$ cat config.mk
export PLATFORM = asap7
export DESIGN_NAME = array_mp
export DESIGN_NICKNAME = d
export VERILOG_FILES = /design/src/rtl/array_mp.sv
export SDC_FILE = /design/constraint.sdc
export NUM_CORES = 1
export LEC_CHECK = 0
export BUFFER_PORTS_ARGS = -buffer_cell BUFx4_ASAP7_75t_R
export CAP_MARGIN = 20
export CORE_MARGIN = 3
export CORE_UTILIZATION = 50
export CORNER = BC
export DETAILED_ROUTE_END_ITERATION = 6
export PLACE_DENSITY = 0.75
export SETUP_SLACK_MARGIN = 30.0
export SYNTH_ARGS = -nofsm -noshare
export SYNTH_HDL_FRONTEND = slang
export SYNTH_SLANG_ARGS = --single-unit
$ cat constraint.sdc
# times in ps, capacitances in fF
create_clock -name clk -period 390 [get_ports clk]
set_input_delay 19.5 -clock clk [delete_from_list [all_inputs] [get_ports clk]]
set_output_delay 19.5 -clock clk [all_outputs]
set_load 3 [all_outputs]
$ cat src/rtl/array_mp.sv
`default_nettype none
// ============================================================================
// Module   : array_mp
// Purpose  : Two-port valid/ready scratch memory. Async read, sync write.
//            Self-fills after reset. Sticky out-of-range flag.
// Options  : ARRAY_MP_BYPASS_EN enables write-to-read forwarding.
// Revision : 1.0 - initial release
// ============================================================================
module array_mp #(
    parameter int          N         = 16,
    parameter int          AW        = 4,
    parameter int          DW        = 32,
    parameter int          INIT_ADDR = 1,
    parameter logic [DW-1:0] INIT    = '0
) (
    input  logic          clk,
    input  logic          nrst,
    input  logic          out0_ready,
    output logic          out0_valid,
    input  logic [AW-1:0] out0_addr,
    input  logic          out0_we,
    input  logic [DW-1:0] out0_di,
    output logic [DW-1:0] out0,
    input  logic          out1_ready,
    output logic          out1_valid,
    input  logic [AW-1:0] out1_addr,
    input  logic          out1_we,
    input  logic [DW-1:0] out1_di,
    output logic [DW-1:0] out1,
    output logic          init_done,
    output logic          oob
);

    typedef enum logic [0:0] {
        S_FILL = 1'b0,
        S_RUN  = 1'b1
    } state_t;

    localparam logic [AW-1:0] c_last = AW'(N - 1);

    state_t          r_state;
    logic [AW-1:0]   r_fill_ptr;
    logic            r_init_done;
    logic            r_oob;
    logic [DW-1:0]   r_mem [N];

    logic            w_run;
    logic            w_inr0;
    logic            w_inr1;
    logic            w_wr0;
    logic            w_wr1;
    logic            w_oob_hit;
    logic [DW-1:0]   w_fill_val;
    logic [DW-1:0]   w_out0;
    logic [DW-1:0]   w_out1;

    assign w_run      = (r_state == S_RUN);
    assign w_inr0     = (32'(out0_addr) < 32'(N));
    assign w_inr1     = (32'(out1_addr) < 32'(N));
    assign out0_valid = w_run & out0_ready;
    assign out1_valid = w_run & out1_ready;
    assign w_wr0      = out0_valid & out0_we & w_inr0;
    // Port 1 loses a same-address collision with port 0.
    assign w_wr1      = out1_valid & out1_we & w_inr1 &
                        ~(w_wr0 & (out0_addr == out1_addr));
    assign w_oob_hit  = (out0_valid & ~w_inr0) | (out1_valid & ~w_inr1);
    assign w_fill_val = (INIT_ADDR != 0) ? DW'(r_fill_ptr) : INIT;

    always_ff @(posedge clk or negedge nrst) begin
        if (!nrst) begin
            r_state     <= S_FILL;
            r_fill_ptr  <= '0;
            r_init_done <= 1'b0;
            r_oob       <= 1'b0;
        end else begin
            case (r_state)
                S_FILL: begin
                    if (r_fill_ptr == c_last) begin
                        r_state     <= S_RUN;
                        r_init_done <= 1'b1;
                    end else begin
                        r_fill_ptr  <= r_fill_ptr + 1'b1;
                    end
                end
                S_RUN: begin
                    if (w_oob_hit) begin
                        r_oob <= 1'b1;
                    end
                end
                default: r_state <= S_FILL;
            endcase
        end
    end

    // Storage is deliberately not reset; the fill sequence rewrites every entry.
    always_ff @(posedge clk) begin
        if (r_state == S_FILL) begin
            if (nrst) begin
                r_mem[r_fill_ptr] <= w_fill_val;
            end
        end else begin
            if (w_wr0) begin
                r_mem[out0_addr] <= out0_di;
            end
            if (w_wr1) begin
                r_mem[out1_addr] <= out1_di;
            end
        end
    end

    always_comb begin
        w_out0 = '0;
        w_out1 = '0;
        if (w_run && w_inr0) begin
            w_out0 = r_mem[out0_addr];
        end
        if (w_run && w_inr1) begin
            w_out1 = r_mem[out1_addr];
        end
`ifdef ARRAY_MP_BYPASS_EN
        if (w_wr0) begin
            w_out0 = out0_di;
        end else if (w_wr1 && (out1_addr == out0_addr)) begin
            w_out0 = out1_di;
        end
        if (w_wr0 && (out0_addr == out1_addr)) begin
            w_out1 = out0_di;
        end else if (w_wr1) begin
            w_out1 = out1_di;
        end
`else
`endif
    end

    assign out0      = w_out0;
    assign out1      = w_out1;
    assign init_done = r_init_done;
    assign oob       = r_oob;

endmodule
`default_nettype wire

==> results.yml, run 1 <==
timing:
  relSlewSlack: -0.169
  tightestPinTransition_ps: 374
  finClkSkew_ps: 13.6
  setup_tns_ps: -35.3
  post-route-period-util: 1.03
  timing.fmax_ghz: 2.49
  fin_ws_ps: -11.8
  final-hold-violation-count: 0
  rsz0062_at_grt: "false"
  min_period_ps: 402
  drv_slew: 96
  setup-violations-final: 4
synth:
  syn_area_per_cell_sq_um: 0.119
  synth_warnings: 1
  ys_ff_latch: 518
  synth_area_sq_um: 525
  yosys.area.top_type: "DFFHQNx1"
  synth_top_area_share: 0.284
  synth_area_leaders: "DFFHQNx1 (28%), OA211x2 (13%), NAND2x1 (9.9%)"
  synth_cell_types: 41
  synthCells: 4428
  ys_seq_area_frac: 0.289
route:
  drt-initial-drc-count: 2019
  routed_via_density: 10.1
  drc: 0
  drt_first_pass_iters: 5
  vias: 47493
  final_antenna_net_count: 0
  post_drt_wl_per_cell_microns: 3.99
  drt_wl_total_mm: 18.8
clock_tree:
  root_buffer: "BUFx8"
  cts.sinks: 518
  htree_num_levels: 1
  clockBufferDepth: 3
  clkTransAtPathRegs_ps: 16
  cts_buffers: 28
  clock_latency_ps: 86
  cts_tree: "done"
critical_path:
  critical_path_class: "in -> out"
  critical_path_required_ps: 371
  endpoint_kind: "output port"
  timing.rr.start: "r_state"
  ff2ff_path_depth: 7
  cp.arrival_ps: 382
  worst-path-max-fanout: 113
  startpoint_type: "primary input"
  reg2reg_to: "r_mem[5][16]"
  critPathLaunch: "out0_addr[0]"
  r2r_slack_ps: 68
placed_design:
  post-dp-hpwl_mm: 10.9
  place_ws_ps: 81.7
  portBuffers: 144
  place.gp.congestion: 0.620
layout:
  antennaDiodeCount: 0
  drive_gt1_frac: 0.465
  final_cell_mix: "NAND2x1 (594), OA211x2 (572), DFFHQNx1 (512), INVx1 (405), AND2x2 (354)"
  final_common_cell: "NAND2x1"
  syn_to_final_growth_pct: 3.69
  fin_nets: 4478
  nFillCells: 5518
floorplanning:
  coreArea_sq_um: 1040
  io_pins: 146
  dieWidth_microns: 38.4
  rows: 119
  die_area_sq_um: 1470
  start_util: 0.505
  die_h_microns: 38.4
min_path:
  whs_endpoint: "r_mem[6][6]"
  min_from: "out1_di[6]"
  hold_depth: 4
  hp-class: "in -> reg"
grt:
  grt_usage: 0.142
  gr-total-overflow: 0
  grt_max_degree: 114
  grt_pass1_vias: 38951
  grt_pass1_wl_mm: 25.6
outcome:
  violations: "slew limit, setup timing"
  status: "finished with violations"
power:
  leakagePower_nw: 359
  p_per_area_nw_per_um2: 13600
  irDropWorstVdd_uv: 6780
flow_run:
  maxCapViolCount: 0
## power by group
group | internal [mW] | total, mW | leakage (nW) | switching (mW)
clock | 0.855 | 1.64 | 12.1 | 0.787
combinational | 1.58 | 2.62 | 267 | 1.03
sequential | 2.75 | 3.13 | 80.3 | 0.379
## per-layer routing
layer | up-vias | wire, microns | GRT usage
M1 | 15734 | - | -
M2 | 24989 | 5470 | 0.322
M3 | 5993 | 8230 | 0.270
M4 | 706 | 4230 | 0.0694
M5 | 61 | 796 | 0.0335
M6 | 10 | 77 | 0.00168
M7 | - | 25 | 0.00150
## how the worst max path moves through the flow
stage                     to  slack, ps  depth (start not counted)
4_1_cts          r_mem[0][9]         85                          7
3_3_place_gp     r_mem[5][3]         85                          6
6_report            out0[16]        -12                          6
3_5_place_dp     r_mem[5][3]         82                          6
2_1_floorplan  r_mem[15][26]        157                          7
5_1_grt             out0[16]         43                          6
## state kept, by name, summed over array words and instances, names as in the netlist
signal	flops
r_state	1
r_fill_ptr	4
init_done	1
r_mem	512
## timing repair
| item | in CTS | in global routing |
|---|---|---|
| setup buffers | 0 | 0 |
| hold buffers | 183 | 0 |
| endpoints found under the hold margin | 518 | 0 |
| resized for setup | 0 | 0 |
## synth_stat cells
cell type and count:
OAI21x1 1, OR3x1 106, OA21x2 225, BUFx2 363, XNOR2x2 1, AO22x1 16, BUFx3 79, XNOR2x1 4
AND5x2 1, DFFHQNx1 512, TIELOx1 1, BUFx4f 12, OA22x2 229, BUFx12f 4, AND4x2 6, OR4x2 14
OA211x2 572, AND2x2 354, AOI21x1 1, NOR2x1 104, NAND2x1 594, INVx3 2, AO22x2 3, AO221x1 107
AND2x4 3, TIEHIx1 1, AND5x1 1, OR4x1 15, AND3x1 156, AOI22x1 8, OA33x2 128, OR2x2 15
AND4x1 12, AO21x1 309, NAND2x2 5, DFFASRHQNx1 6, AO21x2 6, AO211x2 4, AND3x2 5, BUFx6f 36
INVx1 407
## cells by family after synthesis
group           synth area share
buf+inv                    0.112
other cells             0.000167
flops                      0.289
xor+xnor                 0.00164
compound gates             0.362
simple gates               0.235
## metrics by stage
step           instances  instance area [sq um]  total power [mW]  hold slack, ps   util
6_report            4718                    544              7.39           0.670  0.524
3_5_place_dp        4485                    518              5.69            25.5  0.499
4_1_cts             4718                    544              7.32           0.108  0.524
3_3_place_gp        4485                    518              5.67            24.7  0.499
2_1_floorplan       4433                    525              5.35            2.60      -
5_1_grt             4718                    544              7.51            1.71  0.524
## worst max-delay path: stages
cell and delay [ps]:
BUFx12 17, BUFx6f 42, OA211x2 74, OA33x2 30, AND3x1 15, BUFx4 21
## area by class of cell
cell class / count / area, sq um / share of cell area
inverters: 409 / 18.0 / 0.0330
clock inverters: 8 / 1.21 / 0.00222
repair buffers: 431 / 38.7 / 0.0712
multi-input cells: 3005 / 314 / 0.577
flip-flops and latches: 518 / 152 / 0.279
tie cells: 7 / 0.306 / 0.000563
clock buffers: 42 / 11.6 / 0.0212
well taps: 298 / 8.69 / 0.0160
No activity file was read; power rests on OpenSTA's default activity.
==> inputs of run 2 (changes only) <==
- PLACE_DENSITY: 0.75 -> 0.69
==> run 2 against run 1 <==
  * Critical endpoint is now out0[2]
  * Via count shrank 0.91%
  * Global-route usage up 0.35 points
  * Register-to-register slack worse by 15 ps
  * Highest routed layer unchanged
  * Worst hold slack improved by 4.5 ps
  * The run now ends clean
  * Final area barely moved
  * Sequential power hardly changed
  * Utilization about the same
==> results.yml, run 2 (same netlist as run 1, synthesis figures left out) <==
outcome:
  status: "complete, no violations"
critical_path:
  reg2reg_to: "r_mem[15][2]"
  worst-path-max-fanout: 111
  ff2ff_path_depth: 7
  cp.arrival_ps: 351
  endpoint_kind: "output port"
  startpoint_type: "primary input"
  critical_path_required_ps: 371
  critical_path_class: "in -> out"
  r2r_slack_ps: 53
  timing.rr.start: "r_state"
layout:
  final_common_cell: "NAND2x1"
  largest_registers: "r_mem (512), r_fill_ptr (4)"
  syn_to_final_growth_pct: 3.72
  top_register: "r_mem"
  fin_nets: 4492
  final_cell_mix: "NAND2x1 (594), OA211x2 (572), DFFHQNx1 (512), INVx1 (405), AND2x2 (354)"
  nFillCells: 5664
  largest_register_ffs: 512
  drive_gt1_frac: 0.467
  antennaDiodeCount: 0
  finalInstanceArea_sq_um: 544
timing:
  post-route-period-util: 0.950
  rsz0062_at_grt: "false"
  final-hold-violation-count: 0
  tightestPinTransition_ps: 227
  timing.fmax_ghz: 2.70
  relSlewSlack: 0.292
  setup_tns_ps: 0
  finClkSkew_ps: 8.92
  min_period_ps: 371
  drv_slew: 0
  setup-violations-final: 0
grt:
  grt_pass1_wl_mm: 26.0
  grt_usage: 0.146
  grt_pass1_vias: 38848
  grtUsagem4: 0.0670
  use_m2: 0.322
  gr-total-overflow: 0
  use_m3: 0.289
  grt.busiest_layer: "M2"
  grt_max_degree: 120
power:
  irDropWorstVdd_uv: 7110
  leakagePower_nw: 360
  p_per_area_nw_per_um2: 13500
  total_power_mw: 7.33
floorplanning:
  dieWidth_microns: 38.4
  die_h_microns: 38.4
  die_area_sq_um: 1470
  rows: 119
  coreArea_sq_um: 1040
  io_pins: 146
  start_util: 0.505
min_path:
  hp-class: "in -> reg"
  hold_depth: 5
  whs_endpoint: "r_mem[12][28]"
  min_from: "out0_di[28]"
placed_design:
  post-dp-hpwl_mm: 10.9
  place_area_sq_um: 518
  portBuffers: 144
  place.gp.congestion: 0.608
route:
  post_drt_wl_per_cell_microns: 4.06
  drc: 0
  vias: 47060
  drt-initial-drc-count: 1683
  routed_via_density: 9.95
  drt_wl_total_mm: 19.2
  final_antenna_net_count: 0
  drt_first_pass_iters: 6
clock_tree:
  root_buffer: "BUFx8"
  cts_tree: "done"
  clkTransAtPathRegs_ps: 14
  post-cts-setup-buffers: 0
  cts_buffers: 29
  htree_num_levels: 1
  clockBufferDepth: 3
  post_cts_resized: 0
  cts.sinks: 518
  clock_latency_ps: 80
flow_run:
  maxCapViolCount: 0
==> run 2: cell types whose count changed in the layout (fill, tap and decap cells not counted), moves of 2 or more <==
cell	previous run	this run
BUFx12	5	7
INVx5	2	0
BUFx3	81	83
BUFx2	186	197
BUFx24	3	1
BUFx4f	4	7
==> run 2: layout make-up <==
class                           count  area [sq um]  share of cell area
Clock buffer                       46          11.6              0.0213
Clock inverter                      4         0.292            0.000536
Inverter                          409          18.0              0.0330
Multi-Input combinational cell   3005           314               0.577
Sequential cell                   518           152               0.278
Tap cell                          298          8.69              0.0160
Tie cell                            7         0.306            0.000562
Timing Repair Buffer              444          39.8              0.0731
==> run 2: worst max path at each step <==
stage / cells past startpoint / to / start
after floorplan: 7 / r_mem[15][26] / r_state
after global placement: 7 / r_mem[5][2] / r_state
after detailed placement: 7 / r_mem[1][2] / out0_addr[0]
after CTS: 8 / r_mem[15][2] / r_state
after global routing: 6 / out0[27] / out0_addr[0]
final: 6 / out0[2] / out0_addr[0]
==> run 2: report_power, final <==
group          internal, mW  switching, mW  leakage (nW)
clock                 0.833          0.767          11.5
combinational          1.58           1.03           268
sequential             2.75          0.366          80.3
total                  5.17           2.16           360
==> run 2: worst max-delay path, cell delays in order <==
cell	delay, ps
BUFx12	19
BUFx3	61
OA211x2	56
OA33x2	30
AND3x1	15
BUFx4	20
==> run 2: metrics by stage <==
| step | hold WS [ps] | instances | util | worst slack, ps |
|---|---|---|---|---|
| CTS | 0.0888 | 4731 | 0.524 | 61.2 |
| global route | 2.02 | 4731 | 0.524 | 31.7 |
| detailed placement | 25.4 | 4488 | 0.499 | 68.6 |
| finish | 5.17 | 4731 | 0.524 | 19.5 |
| floorplan | 2.60 | 4433 | - | 157 |
| global placement | 25.0 | 4488 | 0.499 | 55.8 |
==> run 2: routing by layer <==
metal | up-vias | wire (microns) | share of wire
M1 | 15760 | - | -
M2 | 25363 | 5770 | 0.30
M3 | 5327 | 8770 | 0.46
M4 | 575 | 3910 | 0.20
M5 | 31 | 708 | 0.037
M6 | 4 | 28 | 0.0015
M7 | - | 9 | 0.00047
==> run 2: repair_timing <==
item | CTS | global route
endpoints found under the hold margin | 518 | 0
hold buffers | 193 | 0
setup endpoints to repair | 0 | 0
==> inputs of run 3 (changes only) <==
- clock period: 390 -> 460 ps (I/O delays scaled with it)
==> run 3 against run 2 <==
  * Register-to-register slack improved by 22 ps
  * Sequential share of layout area is 0.083 points higher
  * Via count decreased by 0.70%
  * Largest power group unchanged
  * Final cell count decreased by 0.78%
  * Largest cell class unchanged
  * Utilization decreased by 0.16 points
  * Critical endpoint is now out0[15]
  * Worst setup slack improved by 33 ps
  * Clock skew decreased by 0.62 ps
  * Final area down 0.30%
  * Sequential power shrank 15%
  * Combinational power is 15% lower
==> results.yml, run 3 (same netlist as run 1, synthesis figures left out) <==
power:
  irDropWorstVdd_uv: 6650
  leakagePower_nw: 358
  total_power_mw: 6.31
  p_per_area_nw_per_um2: 11600
timing:
  setup-violations-final: 0
  tightestPinTransition_ps: 219
  finClkSkew_ps: 8.30
  timing.fmax_ghz: 2.45
  post-route-period-util: 0.886
  rsz0062_at_grt: "false"
  setup_tns_ps: 0
  drv_slew: 0
  relSlewSlack: 0.314
  holdWs_ps: 4.01
  final-hold-violation-count: 0
  min_period_ps: 408
layout:
  nFillCells: 5601
  largest_register_ffs: 512
  final_cell_mix: "NAND2x1 (594), OA211x2 (572), DFFHQNx1 (512), INVx1 (405), AND2x2 (354)"
  antennaDiodeCount: 0
  finalInstanceArea_sq_um: 543
  final_common_cell: "NAND2x1"
  multi_input_area_sq_um: 314
  drive_gt1_frac: 0.462
  syn_to_final_growth_pct: 3.41
  fin_nets: 4453
  seq_area_sq_um: 152
  top_register: "r_mem"
  fin_util: 0.522
  largest_registers: "r_mem (512), r_fill_ptr (4)"
critical_path:
  cp.depth: 7
  endpoint_kind: "output port"
  reg2reg_to: "r_mem[1][9]"
  cp_slowest_cell: "OA211x2"
  worstPathCellList: "BUFx12, BUFx6f, BUFx6f, OA211x2, OA33x2, AND3x1, BUFx4"
  r2r_slack_ps: 75
  cp.buffers_inverters: 4
  timing.rr.start: "r_state"
  ff2ff_path_depth: 8
  critical_path.top_delay_family: "buffers and inverters"
  max_stage_delay_ps: 53
  critical_path_required_ps: 437
  worst-path-max-fanout: 88
  critical_path_class: "in -> out"
  crit_top_cell: "BUFx6f"
  startpoint_type: "primary input"
  cp.arrival_ps: 385
floorplanning:
  rows: 119
  die_h_microns: 38.4
  start_util: 0.505
  dieWidth_microns: 38.4
  io_pins: 146
  coreArea_sq_um: 1040
  die_area_sq_um: 1470
clock_tree:
  root_buffer: "BUFx8"
  cts_buffers: 29
  clock_latency_ps: 81
  post-cts-setup-buffers: 0
  clkTransAtPathRegs_ps: 15
  htree_num_levels: 1
  clockBufferDepth: 3
  cts.sinks: 518
  cts_tree: "done"
placed_design:
  place.gp.congestion: 0.612
  portBuffers: 144
  post-dp-hpwl_mm: 10.8
  place_area_sq_um: 517
grt:
  grt_max_degree: 130
  gr-total-overflow: 0
  grt_pass1_wl_mm: 25.5
  grt_pass1_vias: 38503
  grt_usage: 0.142
route:
  drt_wl_total_mm: 18.7
  drt-initial-drc-count: 1918
  final_antenna_net_count: 0
  drc: 0
  vias: 46729
  post_drt_wl_per_cell_microns: 3.98
  routed_via_density: 9.96
  drt_first_pass_iters: 6
min_path:
  min_from: "out1_di[0]"
  hp-class: "in -> reg"
  hold_depth: 4
  whs_endpoint: "r_mem[15][0]"
outcome:
  status: "complete, no violations"
flow_run:
  maxCapViolCount: 0
==> run 3: through the flow <==
stage	setup slack, ps	instances
3_3_place_gp	101	4467
5_1_grt	74.0	4694
3_5_place_dp	95.6	4467
4_1_cts	90.7	4694
2_1_floorplan	227	4433
6_report	52.4	4694
==> run 3: how the worst max path moves through the flow <==
| stage | endpoint | slack, ps | startpoint |
|---|---|---|---|
| 2_1_floorplan | r_mem[15][26] | 227 | r_state |
| 4_1_cts | r_mem[1][9] | 91 | r_state |
| 5_1_grt | r_mem[1][9] | 74 | r_state |
| 3_3_place_gp | r_mem[1][0] | 101 | r_state |
| 6_report | out0[15] | 52 | out0_addr[0] |
| 3_5_place_dp | r_mem[1][0] | 96 | r_state |
==> run 3: what timing repair did <==
action / in CTS / in global routing
endpoints found under the hold margin: 518 / 0
hold buffers: 175 / 0
gates resized for setup: 0 / 0
==> run 3: cell type report <==
cell class,count,area share
Multi-Input combinational cell,3005,0.579
Sequential cell,518,0.279
Timing Repair Buffer,405,0.0676
Inverter,409,0.0331
Clock buffer,45,0.0229
Tap cell,298,0.0160
Clock inverter,7,0.00169
Tie cell,7,0.000564
==> run 3: power by group <==
part	switching, mW	internal [mW]
logic	0.876	1.33
registers	0.315	2.33
clock network	0.674	0.780
total	1.86	4.45
==> run 3: tightest hold or removal path: cells and delay by family <==
kind            cells  cell delay (ps)
buf+inv             3               52
compound gates      1               22
==> run 3: metal layers <==
metal  wire [microns]  track usage  part of all wire  up-vias
M7                  4     0.000299           0.00021        -
M6                 16            0           0.00086        4
M5                717       0.0307             0.038       25
M4               3660       0.0621              0.20      608
M3               8520        0.278              0.46     5289
M2               5770        0.320              0.31    25117
M1                  -            -                 -    15686
